## src/rtl/gpp_calc_pkg.sv

```systemverilog
// Shared definitions for the factorial engine slice: FSM state encoding and
// default operand/result widths.
package gpp_calc_pkg;

   localparam int DATA_W_DEF = 16;
   localparam int N_W_DEF    = 9;

   typedef enum logic [1:0] {
      FE_IDLE = 2'd0,
      FE_MUL  = 2'd1,
      FE_DONE = 2'd2
   } fe_state_e;

endpackage

```

## src/rtl/fact_engine_if.sv

```systemverilog
// Start/busy/done handshake bundle between the control unit (master) and the
// factorial engine (slave).
interface fact_engine_if
   import gpp_calc_pkg::*;
#(
   parameter int DATA_W = DATA_W_DEF,
   parameter int N_W    = N_W_DEF
);

   logic              start;
   logic [N_W-1:0]    n;
   logic              busy;
   logic              done;
   logic [DATA_W-1:0] result;
   logic              ovf;

   modport master (output start, n, input busy, done, result, ovf);
   modport slave  (input start, n, output busy, done, result, ovf);

endinterface

```

## src/rtl/fact_shift_add_mul.sv

```systemverilog
// Serial shift-add multiplier: one multiplier bit per step, LSB first,
// DATA_W x N_W -> DATA_W+N_W. 'product' is the running sum including the current bit.
module fact_shift_add_mul
   import gpp_calc_pkg::*;
#(
   parameter int DATA_W = DATA_W_DEF,
   parameter int N_W    = N_W_DEF
) (
   input  logic                    clk,
   input  logic                    rst,
   input  logic                    load,
   input  logic                    step,
   input  logic [DATA_W-1:0]       a,
   input  logic [N_W-1:0]          b,
   output logic [DATA_W+N_W-1:0]   product,
   output logic                    last
);

   localparam int P_W   = DATA_W + N_W;
   localparam int CNT_W = (N_W > 1) ? $clog2(N_W) : 1;

   logic [P_W-1:0]   partial;
   logic [P_W-1:0]   addend;
   logic [CNT_W-1:0] bitcnt;

   always_comb begin
      addend = '0;
      if (b[bitcnt]) begin
         addend = {{N_W{1'b0}}, a} << bitcnt;
      end
      product = partial + addend;
      last    = (bitcnt == CNT_W'(N_W - 1));
   end

   // The final step hands its product to the engine and clears itself for the next iteration.
   always_ff @(posedge clk or posedge rst) begin
      if (rst) begin
         partial <= '0;
         bitcnt  <= '0;
      end else if (load || (step && last)) begin
         partial <= '0;
         bitcnt  <= '0;
      end else if (step) begin
         partial <= product;
         bitcnt  <= bitcnt + CNT_W'(1);
      end
   end

endmodule

```

## src/rtl/fact_engine.sv

```systemverilog
// Iterative factorial unit with its own serial multiplier and sticky overflow.
// Optional macro FACT_ENGINE_OVF_ABORT_EN: saturate and finish on the first overflowing iteration.
module fact_engine
   import gpp_calc_pkg::*;
#(
   parameter int DATA_W = DATA_W_DEF,
   parameter int N_W    = N_W_DEF
) (
   input  logic          clk,
   input  logic          rst,
   fact_engine_if.slave  bus
);

   localparam int P_W = DATA_W + N_W;

   fe_state_e         state;
   fe_state_e         next_state;
   logic [DATA_W-1:0] acc;
   logic [DATA_W-1:0] result_q;
   logic [N_W-1:0]    i_cnt;
   logic              ovf_run;
   logic              ovf_q;
   logic [P_W-1:0]    product;
   logic              accept;
   logic              mul_step;
   logic              mul_last;
   logic              iter_end;
   logic              iter_ovf;
   logic              abort;
   logic              finish;

   assign accept   = (state == FE_IDLE) && bus.start;
   assign mul_step = (state == FE_MUL);
   assign iter_end = mul_step && mul_last;
   assign iter_ovf = |product[P_W-1:DATA_W];

`ifdef FACT_ENGINE_OVF_ABORT_EN
   assign abort = iter_end && iter_ovf;
`else
   assign abort = 1'b0;
`endif

   // i is decremented at the end of each iteration, so i<=2 now means i<2 afterwards.
   assign finish = iter_end && ((i_cnt <= N_W'(2)) || abort);

   fact_shift_add_mul #(
      .DATA_W (DATA_W),
      .N_W    (N_W)
   ) u_mul (
      .clk     (clk),
      .rst     (rst),
      .load    (accept),
      .step    (mul_step),
      .a       (acc),
      .b       (i_cnt),
      .product (product),
      .last    (mul_last)
   );

   always_ff @(posedge clk or posedge rst) begin
      if (rst) begin
         state <= FE_IDLE;
      end else begin
         state <= next_state;
      end
   end

   always_comb begin
      next_state = state;
      case (state)
         FE_IDLE: if (bus.start) next_state = (bus.n < N_W'(2)) ? FE_DONE : FE_MUL;
         FE_MUL:  if (finish)    next_state = FE_DONE;
         FE_DONE: next_state = FE_IDLE;
         default: next_state = FE_IDLE;
      endcase
   end

   // Held copies of result/ovf keep the last answer visible while the next operation runs.
   always_ff @(posedge clk or posedge rst) begin
      if (rst) begin
         acc      <= '0;
         i_cnt    <= '0;
         ovf_run  <= 1'b0;
         result_q <= '0;
         ovf_q    <= 1'b0;
      end else begin
         if (accept) begin
            acc     <= DATA_W'(1);
            i_cnt   <= bus.n;
            ovf_run <= 1'b0;
         end else if (iter_end) begin
            acc     <= abort ? '1 : product[DATA_W-1:0];
            ovf_run <= ovf_run | iter_ovf;
            i_cnt   <= i_cnt - N_W'(1);
         end
         if (state == FE_DONE) begin
            result_q <= acc;
            ovf_q    <= ovf_run;
         end
      end
   end

   always_comb begin
      bus.busy   = 1'b0;
      bus.done   = 1'b0;
      bus.result = result_q;
      bus.ovf    = ovf_q;
      case (state)
         FE_MUL:  bus.busy = 1'b1;
         FE_DONE: begin
            bus.done   = 1'b1;
            bus.result = acc;
            bus.ovf    = ovf_run;
         end
         default: ;
      endcase
   end

endmodule

```

## src/flat_wrapper.sv

```systemverilog
// flat-port wrapper written by rule: the top's interface ports become plain ports
module fact_engine_flat import gpp_calc_pkg::*;
#(
   parameter int DATA_W = DATA_W_DEF,
   parameter int N_W    = N_W_DEF
)
  (clk, rst, bus_start, bus_n, bus_busy, bus_done, bus_result, bus_ovf);
  fact_engine_if #(.DATA_W(DATA_W), .N_W(N_W)) bus_i ();
  input  logic clk;
  input  logic rst;
  input wire logic [$bits(bus_i.start)-1:0] bus_start;
  input wire logic [$bits(bus_i.n)-1:0] bus_n;
  output wire logic [$bits(bus_i.busy)-1:0] bus_busy;
  output wire logic [$bits(bus_i.done)-1:0] bus_done;
  output wire logic [$bits(bus_i.result)-1:0] bus_result;
  output wire logic [$bits(bus_i.ovf)-1:0] bus_ovf;
  assign bus_i.start = bus_start;
  assign bus_i.n = bus_n;
  assign bus_busy = bus_i.busy;
  assign bus_done = bus_i.done;
  assign bus_result = bus_i.result;
  assign bus_ovf = bus_i.ovf;
  fact_engine #(.DATA_W(DATA_W), .N_W(N_W)) u_core (.clk(clk), .rst(rst), .bus(bus_i));
endmodule
```

## config.mk

```make
export PLATFORM = asap7
export DESIGN_NAME = fact_engine_flat
export DESIGN_NICKNAME = d
export VERILOG_FILES = /design/src/rtl/gpp_calc_pkg.sv /design/src/rtl/fact_engine_if.sv /design/src/rtl/fact_shift_add_mul.sv /design/src/rtl/fact_engine.sv /design/src/flat_wrapper.sv
export SDC_FILE = /design/constraint.sdc
export NUM_CORES = 1
export LEC_CHECK = 0
export BUFFER_PORTS_ARGS = -buffer_cell BUFx2_ASAP7_75t_R
export CORE_MARGIN = 1.2
export CORE_UTILIZATION = 69
export CORNER = TC
export CTS_BUF_LIST = BUFx2_ASAP7_75t_R BUFx4_ASAP7_75t_R BUFx8_ASAP7_75t_R
export CTS_CLUSTER_SIZE = 12
export DETAILED_ROUTE_END_ITERATION = 10
export GPL_ROUTABILITY_DRIVEN = 0
export PLACE_DENSITY = 0.9
export SLEW_MARGIN = 15
export SYNTH_ARGS = -nofsm -noshare
export SYNTH_HDL_FRONTEND = slang
export SYNTH_SLANG_ARGS = --single-unit
```

## constraint.sdc

```tcl
# times in ps, capacitances in fF
create_clock -name clk -period 1090 [get_ports clk]
set_input_delay 218 -clock clk [delete_from_list [all_inputs] [get_ports clk]]
set_output_delay 218 -clock clk [all_outputs]
set_load 3 [all_outputs]
```

==> out/metrics.yaml, run 1 <==
ant_nets: 0
pwr-share-clk: 0.061
final.fill_count: 735
ys_ff_latch: 74
worst_r2r_endpoint: "u_core.ovf_run"
via_count: 9038
combPwrFrac: 0.738
stdcell_count: 991
maxCapViolCount: 0
drt-total-wl_um: 2600
cp_common_cell: "OR3x1"
drtIter0Drc: 350
multi_input_area_um2: 73.0
p_per_area_mw_per_mm2: 7640
arrival_ps: 844
critPathLaunchType: "register"
final_net_count: 909
dpl.cell_count: 973
pwr-share-seq: 0.201
switching_share: 0.518
leakage_nw: 87.4
synth_area_per_cell_um2: 0.131
rsz0062_at_grt: "false"
min_to: "u_core.result_q[13]"
die-height_um: 14.9
timing_worst_slew_pin_value_ps: 256
coreArea_um2: 151
critical_path_class: "reg2reg"
period_share: 0.720
grt_usage: 0.138
cts_root_buffer: "BUFx4"
finalHoldViolCount: 0
wl_m2_um: 752
crit-reg2reg-launch: "u_core.u_mul.bitcnt[0]"
dp.final_hpwl_um: 1970
maxSlewHeadroom: 0.199
layout-drive-gt1-share: 0.321
reg2reg_slack_ps: 305
p_switching_w: 0.000450
slew_viol_final: 0
final_core_utilization: 0.755
grt_max_degree: 75
gr-total-overflow: 0
worst-path-buf-inv: 1
wl_per_cell_um: 2.63
grt_pass1_wl_um: 4000
worstHoldStart: "u_core.result_q[13]"
critPathRequiredTime_ps: 1149
synthesis.area_um2: 108
n_antenna_cell: 0
ys_warn_count: 1
cts_buffers: 9
yosysSeqAreaShare: 0.260
routed_via_density: 9.12
hold_buffers: 0
p_int_w: 0.000420
status: "complete, no violations"
rows: 45
setup_viol: 0
seq_area_um2: 28.1
finalClockSkew_ps: 6.45
crit_slowest_cell: "DFFASRHQNx1"
hp-class: "reg2reg"
die_w_um: 14.9
post-route-drc-count: 0
whs_path_depth: 1
port_buffers: 30
async_reset_ff_frac: 1.00
routed-wl-m4_um: 386
crit_chain: "INVx1, OR3x1, NOR2x1, OR3x2, AND3x1, XNOR2x2, AO32x1, AO21x1, AO31x2, XNOR2x1, OR3x1, OR5x1, OA21x2"
clk_pin_slew_ps: 24
synth_top_cell_by_area: "DFFASRHQNx1"
dieArea_um2: 222
setup-tns-final_ps: 0
clock-sinks: 74
worstRegToRegCells: 13
crit_family: "simple AND/OR/NAND/NOR gates"
synth_cells: 826
cts_resized: 0
ys_types: 48
layout_min_cycle_time_ps: 785
first_pass_iters: 4
clockBufferDepth: 2
critPathMaxStageDelay_ps: 163
start_util: 0.714
clk_latency_ps: 67
timing.fmax_mhz: 1270
grt_pass1_vias: 7849
yosysTopAreaCellShare: 0.260
cts_tree: "done"
wl_m3_um: 1350
postCtsSetupBuffers: 0
p_total_w: 0.000870
synth_ff_type: "DFFASRHQNx1"
critical_path.max_fanout: 34
yosys-top-cells-area: "DFFASRHQNx1, OA21x2, XNOR2x2, NAND2x1, OA211x2"
highest_layer: "M7"
ios: 31
peakVddDrop_mv: 2.16
htreeDepth: 3
cp-end-kind: "register"
syn_to_final_growth_pct: 5.63
how the worst max path moves through the flow:
stage	slack, ps	from	cells after the start	endpoint
after global placement	348	u_core.u_mul.bitcnt[0]	13	u_core.ovf_run
after detailed placement	331	u_core.u_mul.bitcnt[0]	13	u_core.ovf_run
after CTS	325	u_core.u_mul.bitcnt[0]	13	u_core.ovf_run
final	305	u_core.u_mul.bitcnt[0]	13	u_core.ovf_run
after global routing	292	u_core.u_mul.bitcnt[0]	13	u_core.ovf_run
after floorplan	523	u_core.u_mul.bitcnt[1]	17	u_core.ovf_run
power groups by stage:
stage,logic [W],registers [W],clock network (W)
2_1_floorplan,0.000598,0.000145,0
3_5_place_dp,0.000627,0.000176,0
5_1_grt,0.000657,0.000177,0.0000552
3_3_place_gp,0.000618,0.000175,0
4_1_cts,0.000629,0.000174,0.0000527
6_report,0.000642,0.000175,0.0000530
registers in the layout, summed over array words and instances, names as in the netlist:
register,cells
u_core.ovf_q,1
u_core.u_mul.partial,25
u_core.acc,16
u_core.i_cnt,9
u_core.u_mul.bitcnt,4
u_core.ovf_run,1
u_core.state,2
u_core.result_q,16
cell usage after synthesis, drive strengths merged, types with 13 or more instances:
cell type and number:
AND4 13, AND2 37, OR3 38, AND3 54, INV 57, DFFASRHQN 74
AO21 40, OA211 40, XNOR2 39, NOR2 27, AO32 24, OAI21 33
AO221 16, AOI21 24, NAND2 63, AO22 17, OA21 61, OAI22 21
OR2 18, BUF 49
layout make-up:
class | count | area share
clock buffer | 12 | 0.0118
tie | 74 | 0.0284
multi-input combinational | 645 | 0.641
tap | 90 | 0.0230
clock inverter | 4 | 0.00269
timing repair buffer | 35 | 0.0241
inverter | 57 | 0.0223
sequential | 74 | 0.246
metal layers:
layer,vias up,global-route usage
M1,3148,-
M2,4806,0.292
M3,947,0.302
M4,129,0.0311
M5,6,0.0368
M6,2,0.00113
M7,-,0.00204
cell families after synthesis:
logic type                 count (synthesis)  synth area share
DFF                                       74             0.260
and+or+nand+nor                          268             0.226
adders and majority gates                 10            0.0128
other                                      1          0.000406
xor gates and xnor gates                  44            0.0657
AOI/OAI and AO/OA                        323             0.373
buffers and inverters                    106            0.0619
metrics by stage:
stage | area [µm²] | hold WS [ps] | setup slack [ps]
global route | 114 | 55.9 | 292
global placement | 112 | 55.3 | 348
detailed placement | 112 | 55.8 | 331
finish | 114 | 55.0 | 305
CTS | 114 | 55.1 | 325
floorplan | 111 | 60.9 | 523
layout by cell type (no fill, tap or decap), types with 40 or more instances in the layout:
cell type,Yosys,routed
AND3x1,53,53
INVx1,56,55
TIEHIx1,1,74
DFFASRHQNx1,74,74
AO21x1,40,40
OA21x2,61,61
NAND2x1,61,61
OA211x2,40,40
(Power assumes the default switching activity.)
==> inputs of run 2 (changes only) <==
--- a/config.mk
+++ b/config.mk
@@ -7,13 +7,13 @@
 export LEC_CHECK = 0
 export BUFFER_PORTS_ARGS = -buffer_cell BUFx2_ASAP7_75t_R
 export CORE_MARGIN = 1.2
-export CORE_UTILIZATION = 69
+export CORE_UTILIZATION = 64
 export CORNER = TC
 export CTS_BUF_LIST = BUFx2_ASAP7_75t_R BUFx4_ASAP7_75t_R BUFx8_ASAP7_75t_R
 export CTS_CLUSTER_SIZE = 12
 export DETAILED_ROUTE_END_ITERATION = 10
 export GPL_ROUTABILITY_DRIVEN = 0
-export PLACE_DENSITY = 0.9
+export PLACE_DENSITY = 0.84
 export SLEW_MARGIN = 15
 export SYNTH_ARGS = -nofsm -noshare
 export SYNTH_HDL_FRONTEND = slang
==> constraint.sdc (replaced) <==
# times in ps, capacitances in fF
create_clock -name clk -period 800 [get_ports clk]
set_input_delay 160 -clock clk [delete_from_list [all_inputs] [get_ports clk]]
set_output_delay 160 -clock clk [all_outputs]
set_load 3 [all_outputs]
==> run 2 against run 1 <==
  * Worst hold slack lost 0.50 ps
  * Clock power grew 38%
  * Largest cell class unchanged
  * Final cell count grew 0.91%
  * Non-clock buffer count grew 5
  * Final area grew 0.51%
  * Clock skew shrank 1.8 ps
  * Sequential cell count is the same
  * Sequential power grew 23%
==> out/metrics.yaml, run 2 (synthesis gave the netlist of run 1 again) <==
arrival_ps: 732  # was 844 ps
cts_resized: 0  # unchanged
gr-total-overflow: 0  # unchanged
switching_share: 0.523  # was 0.518
rsz0062_at_grt: "false"  # unchanged
coreArea_um2: 164  # was 151 µm²
hold_buffers: 0  # unchanged
dp.final_hpwl_um: 1980  # was 1970 µm
die_w_um: 15.4  # was 14.9 µm
critical_path.max_fanout: 34  # unchanged
hp-class: "reg2reg"  # unchanged
cts_buffers: 9  # unchanged
cts_tree: "done"  # unchanged
cts_root_buffer: "BUFx4"  # unchanged
postCtsSetupBuffers: 0  # unchanged
layout-drive-gt1-share: 0.325  # was 0.321
drt-total-wl_um: 2610  # was 2600 µm
pwr-share-clk: 0.062  # was 0.061
clock-sinks: 74  # unchanged
syn_to_final_growth_pct: 6.17  # was 5.63%
top_register: "u_core.u_mul.partial"  # unchanged
htreeDepth: 3  # unchanged
setup-tns-final_ps: 0  # unchanged
via_count: 9043  # was 9038
layout_min_cycle_time_ps: 669  # was 785 ps
period_share: 0.837  # was 0.720
setup_viol: 0  # unchanged
clk_pin_slew_ps: 28  # was 24 ps
ant_nets: 0  # unchanged
drtIter0Drc: 329  # was 350
critPathLaunchType: "register"  # unchanged
dieArea_um2: 236  # was 222 µm²
peakVddDrop_mv: 2.84  # was 2.16 mV
finalClockSkew_ps: 4.65  # was 6.45 ps
timing_worst_slew_pin_value_ps: 232  # was 256 ps
die-height_um: 15.4  # was 14.9 µm
finalHoldViolCount: 0  # unchanged
start_util: 0.658  # was 0.714
grt_usage: 0.134  # was 0.138
first_pass_iters: 4  # unchanged
holdWs_ps: 54.5  # was 55.0 ps
post-route-drc-count: 0  # unchanged
grt_pass1_wl_um: 4040  # was 4000 µm
largest_reg_flops: 25  # unchanged
maxSlewHeadroom: 0.274  # was 0.199
timing.fmax_mhz: 1490  # was 1270 MHz
dpl.cell_count: 982  # was 973
p_int_w: 0.000566  # was 0.000420 W
p_switching_w: 0.000620  # was 0.000450 W
clockBufferDepth: 2  # unchanged
maxCapViolCount: 0  # unchanged
final_net_count: 914  # was 909
final_cell_mix: "DFFASRHQNx1, TIEHIx1, NAND2x1, OA21x2, INVx1"  # unchanged
critPathRequiredTime_ps: 862  # was 1149 ps
grt_max_degree: 75  # unchanged
port_buffers: 30  # unchanged
ios: 31  # unchanged
combPwrFrac: 0.757  # was 0.738
status: "complete, no violations"  # unchanged
rows: 47  # was 45
p_per_area_mw_per_mm2: 10400  # was 7640 mW/mm²
wl_per_cell_um: 2.61  # was 2.63 µm
critical_path_class: "reg2reg"  # unchanged
n_antenna_cell: 0  # unchanged
slew_viol_final: 0  # unchanged
grt_pass1_vias: 7751  # was 7849
leakage_nw: 88.1  # was 87.4 nW
final.fill_count: 826  # was 735
routed_via_density: 9.04  # was 9.12
stdcell_count: 1000  # was 991
clk_latency_ps: 67  # about the same
cp-end-kind: "register"  # unchanged
largestRegisters: "u_core.u_mul.partial (25), u_core.acc (16), u_core.result_q (16)"  # unchanged
pwr-share-seq: 0.182  # was 0.201
==> run 2: cell types whose count changed in the layout (fill, tap and decap cells not counted), sizes merged <==
cell / previous run / this run
INV: 61 / 63
BUF: 47 / 50
==> run 2: path summary, 6_finish.rpt <==
kind / slack, ps / to / startpoint / cells after the start
max: 131 / u_core.ovf_run / u_core.u_mul.bitcnt[2] / 13
min: 54 / u_core.result_q[9] / u_core.result_q[9] / 1
max reg2reg: 131 / u_core.ovf_run / u_core.u_mul.bitcnt[2] / 13
min reg2reg: 54 / u_core.result_q[9] / u_core.result_q[9] / 1
max in group asynchronous: 590 / u_core.u_mul.partial[24] / rst / 3
min in group asynchronous: 151 / u_core.i_cnt[1] / rst / 3
==> run 2: through the flow <==
step	utilization	worst slack (ps)	total power, W	instance area (µm²)
after global placement	0.687	165	0.00108	113
after detailed placement	0.687	151	0.00110	113
after floorplan	-	233	0.00101	111
after CTS	0.697	147	0.00117	114
after global routing	0.699	122	0.00122	114
final	0.699	131	0.00119	114
==> run 2: layer usage <==
metal	wire length, µm	GRT usage	vias to the layer above
M1	-	-	3157
M2	824	0.303	4957
M3	1390	0.292	830
M4	328	0.0222	99
M5	73	0.0311	0
M6	0	0	0
M7	0	0	-
==> run 2: worst max-delay path: stages (launching register included) <==
cell	delay, ps
DFFASRHQNx1	95
INVx1	88
AND3x1	45
AO22x1	39
OR3x2	65
AND3x1	48
XNOR2x2	44
AO32x1	44
AO21x1	32
AO31x2	25
XNOR2x1	21
OR3x1	30
OR5x1	49
OA21x2	26
==> run 2: power groups by stage <==
stage | sequential [W] | combinational (W) | clock [W]
after global placement | 0.000216 | 0.000868 | 0
after CTS | 0.000214 | 0.000881 | 0.0000730
after global routing | 0.000218 | 0.000921 | 0.0000765
after detailed placement | 0.000217 | 0.000878 | 0
final | 0.000215 | 0.000898 | 0.0000730
after floorplan | 0.000197 | 0.000814 | 0
==> run 2: cell type report <==
class	instances	area [µm²]	share of cell area
timing repair buffer	40	3.24	0.0283
tap	94	2.74	0.0239
inverter	57	2.54	0.0222
clock inverter	6	0.627	0.00548
sequential	74	28.1	0.245
clock buffer	10	0.991	0.00866
multi-input combinational	645	73.0	0.638
tie	74	3.24	0.0283
==> inputs of run 3 (changes only) <==
--- a/config.mk
+++ b/config.mk
@@ -5,6 +5,7 @@
 export SDC_FILE = /design/constraint.sdc
 export NUM_CORES = 1
 export LEC_CHECK = 0
+export ABC_AREA = 1
 export BUFFER_PORTS_ARGS = -buffer_cell BUFx2_ASAP7_75t_R
 export CORE_MARGIN = 1.2
 export CORE_UTILIZATION = 64
==> constraint.sdc (replaced) <==
# times in ps, capacitances in fF
create_clock -name clk -period 680 [get_ports clk]
set_input_delay 136 -clock clk [delete_from_list [all_inputs] [get_ports clk]]
set_output_delay 136 -clock clk [all_outputs]
set_load 3 [all_outputs]
==> run 3 against run 2 <==
  * Clock power up 8.9%
  * Worst setup slack worse by 62 ps
  * Worst hold slack better by 6.0 ps
  * Global-route usage down 1.1 points
  * Fmax up 9.4%
  * Wire length down 5.1%
  * Sequential cell count unchanged
  * Critical endpoint unchanged
  * Clock-buffer cell count unchanged
  * First-iteration DRC count down 44%
==> out/metrics.yaml, run 3 <==
clockBufferDepth: 2  # unchanged
layout-drive-gt1-share: 0.162  # was 0.325
arrival_ps: 657  # was 732 ps
final_net_count: 1032  # was 914
synth_area_per_cell_um2: 0.123  # was 0.131 µm²
async_reset_ff_frac: 1.00  # unchanged
start_util: 0.661  # was 0.658
setup_viol: 0  # unchanged
htreeDepth: 3  # unchanged
die-height_um: 15.7  # was 15.4 µm
rsz0062_at_grt: "false"  # unchanged
largest_reg_flops: 25  # unchanged
first_pass_iters: 4  # unchanged
grt_max_degree: 42  # was 75
coreArea_um2: 172  # was 164 µm²
p_switching_w: 0.000619  # was 0.000620 W
critPathRequiredTime_ps: 726  # was 862 ps
critical_path_class: "reg2reg"  # unchanged
ys_ff_latch: 74  # unchanged
switching_share: 0.581  # was 0.523
drtIter0Drc: 183  # was 329
final_cell_mix: "INVx1, AOI21x1, NAND2x1, OAI21x1, NOR2x1"  # was DFFASRHQNx1, TIEHIx1, NAND2x1, OA21x2, INVx1
cts_buffers: 9  # unchanged
worstRegToRegCells: 19  # was 13
grt_usage: 0.123  # was 0.134
largestRegisters: "u_core.u_mul.partial (25), u_core.acc (16), u_core.result_q (16)"  # unchanged
stdcell_count: 1120  # was 1000
die_w_um: 15.7  # was 15.4 µm
hold_buffers: 0  # unchanged
gr-total-overflow: 0  # unchanged
clk_pin_slew_ps: 25  # was 28 ps
via_count: 8595  # was 9043
clk_latency_ps: 67  # about the same
yosysTopAreaCellShare: 0.246  # was 0.260
setup-tns-final_ps: 0  # unchanged
wl_per_cell_um: 2.21  # was 2.61 µm
synthesis.area_um2: 114  # was 108 µm²
reg2reg_slack_ps: 68  # was 131 ps
drt-total-wl_um: 2480  # was 2610 µm
p_int_w: 0.000446  # was 0.000566 W
cts_tree: "done"  # unchanged
hp-class: "reg2reg"  # unchanged
maxSlewHeadroom: 0.363  # was 0.274
maxCapViolCount: 0  # unchanged
dieArea_um2: 248  # was 236 µm²
ios: 31  # unchanged
timing.fmax_mhz: 1630  # was 1490 MHz
syn_to_final_growth_pct: 5.89  # was 6.17%
synth_top_cell_by_area: "DFFASRHQNx1"  # unchanged
ys_types: 40  # was 48
port_buffers: 30  # unchanged
n_antenna_cell: 0  # unchanged
synthTopCellsByCount: "INVx1, AOI21x1, NAND2x1"  # was DFFASRHQNx1, NAND2x1, OA21x2
ys_warn_count: 1  # unchanged
yosys-top-cells-area: "DFFASRHQNx1, AOI21x1, OAI21x1, NAND2x1, NOR2x1"  # was DFFASRHQNx1, OA21x2, XNOR2x2, NAND2x1, OA211x2
layout_min_cycle_time_ps: 612  # was 669 ps
post-route-drc-count: 0  # unchanged
yosysMostFrequentCell: "INVx1"  # was DFFASRHQNx1
clock-sinks: 74  # unchanged
grt_pass1_wl_um: 3890  # was 4040 µm
cp-end-kind: "register"  # unchanged
slew_viol_final: 0  # unchanged
p_per_area_mw_per_mm2: 8830  # was 10400 mW/mm²
dpl.cell_count: 1104  # was 982
critical_path.max_fanout: 18  # was 34
period_share: 0.900  # was 0.837
stdcell_area_um2: 121  # was 114 µm²
final_common_cell: "INVx1"
critPathLaunchType: "register"  # unchanged
whs_path_depth: 1  # unchanged
leakage_nw: 87.4  # was 88.1 nW
synth_ff_type: "DFFASRHQNx1"  # unchanged
cts_root_buffer: "BUFx4"  # unchanged
peakVddDrop_mv: 3.66  # was 2.84 mV
routed_via_density: 7.67  # was 9.04
place_area_um2: 119  # was 113 µm²
status: "complete, no violations"  # unchanged
top_register: "u_core.u_mul.partial"  # unchanged
dp.final_hpwl_um: 2010  # was 1980 µm
cts_resized: 0  # unchanged
synth_cells: 929  # was 826
pwr-share-seq: 0.191  # was 0.182
finalHoldViolCount: 0  # unchanged
finalClockSkew_ps: 5.11  # was 4.65 ps
ant_nets: 0  # unchanged
yosysSeqAreaShare: 0.246  # was 0.260
rows: 48  # was 47
pwr-share-clk: 0.075  # was 0.062
timing_worst_slew_pin_value_ps: 204  # was 232 ps
final.fill_count: 945  # was 826
combPwrFrac: 0.734  # was 0.757
postCtsSetupBuffers: 0  # unchanged
grt_pass1_vias: 7603  # was 7751
[run 3: per-stage QoR]
stage / power, W / util / hold slack (ps) / setup slack (ps)
finish: 0.00107 / 0.700 / 60.5 / 68.2
global placement: 0.000974 / 0.692 / 58.3 / 92.9
detailed placement: 0.000981 / 0.692 / 60.0 / 79.9
CTS: 0.00106 / 0.700 / 59.2 / 76.4
floorplan: 0.000927 / - / 56.0 / 140
global route: 0.00110 / 0.700 / 60.5 / 51.2
[run 3: cell families after synthesis]
family | after synthesis | share of synthesized area
adders and majority gates | 1 | 0.00179
other | 1 | 0.000384
DFF | 74 | 0.246
xor gates and xnor gates | 42 | 0.0592
AOI/OAI and AO/OA | 322 | 0.326
buffers and inverters | 173 | 0.0898
and+or+nand+nor | 316 | 0.277
[run 3: final cells by class]
cell class | count | area [µm²] | share of cell area
clock inverters | 6 | 0.510 | 0.00423
inverters | 139 | 6.31 | 0.0524
clock buffers | 10 | 0.991 | 0.00822
well taps | 96 | 2.80 | 0.0232
repair buffers | 40 | 3.12 | 0.0259
flip-flops and latches | 74 | 28.1 | 0.233
tie cells | 74 | 3.24 | 0.0268
multi-input cells | 681 | 75.6 | 0.627
[run 3: worst max-delay path, stage by stage, from the launching register on]
cell         delay [ps]
DFFASRHQNx1          78
BUFx3                51
NOR2x1               28
OAI21x1              21
AOI21x1              34
NOR2x2               44
AOI21x1              27
INVx1                23
FAx1                 41
NAND3x1              38
OAI21x1              19
AOI21x1              31
OAI21x1              22
NAND2x1              25
NAND3x1              13
NAND2x1              16
NOR2x1               16
NAND3x1              21
NOR3x1               16
OAI21x1              13
[run 3: routing by layer]
metal / wire length (µm) / share of wire / vias up / GRT usage
M7: 0 / 0 / - / 0
M6: 0 / 0 / 0 / 0
M5: 42 / 0.017 / 0 / 0.0209
M4: 358 / 0.14 / 40 / 0.0261
M3: 1200 / 0.48 / 654 / 0.244
M2: 878 / 0.35 / 4711 / 0.308
M1: - / - / 3190 / -
[run 3: path summary, 6_finish.rpt]
path	startpoint	end
setup / recovery	u_core.u_mul.bitcnt[0]	u_core.ovf_run
hold / removal	u_core.acc[15]	u_core.acc[15]
setup reg to reg	u_core.u_mul.bitcnt[0]	u_core.ovf_run
hold reg to reg	u_core.acc[15]	u_core.acc[15]
max in group asynchronous	rst	u_core.u_mul.partial[16]
min in group asynchronous	rst	u_core.result_q[2]
[run 3: power groups by stage]
| stage | logic (W) | registers, W | clock network, W |
|---|---|---|---|
| final | 0.000782 | 0.000203 | 0.0000795 |
| after detailed placement | 0.000775 | 0.000206 | 0 |
| after floorplan | 0.000728 | 0.000198 | 0 |
| after global placement | 0.000769 | 0.000205 | 0 |
| after CTS | 0.000777 | 0.000202 | 0.0000804 |
| after global routing | 0.000813 | 0.000206 | 0.0000842 |
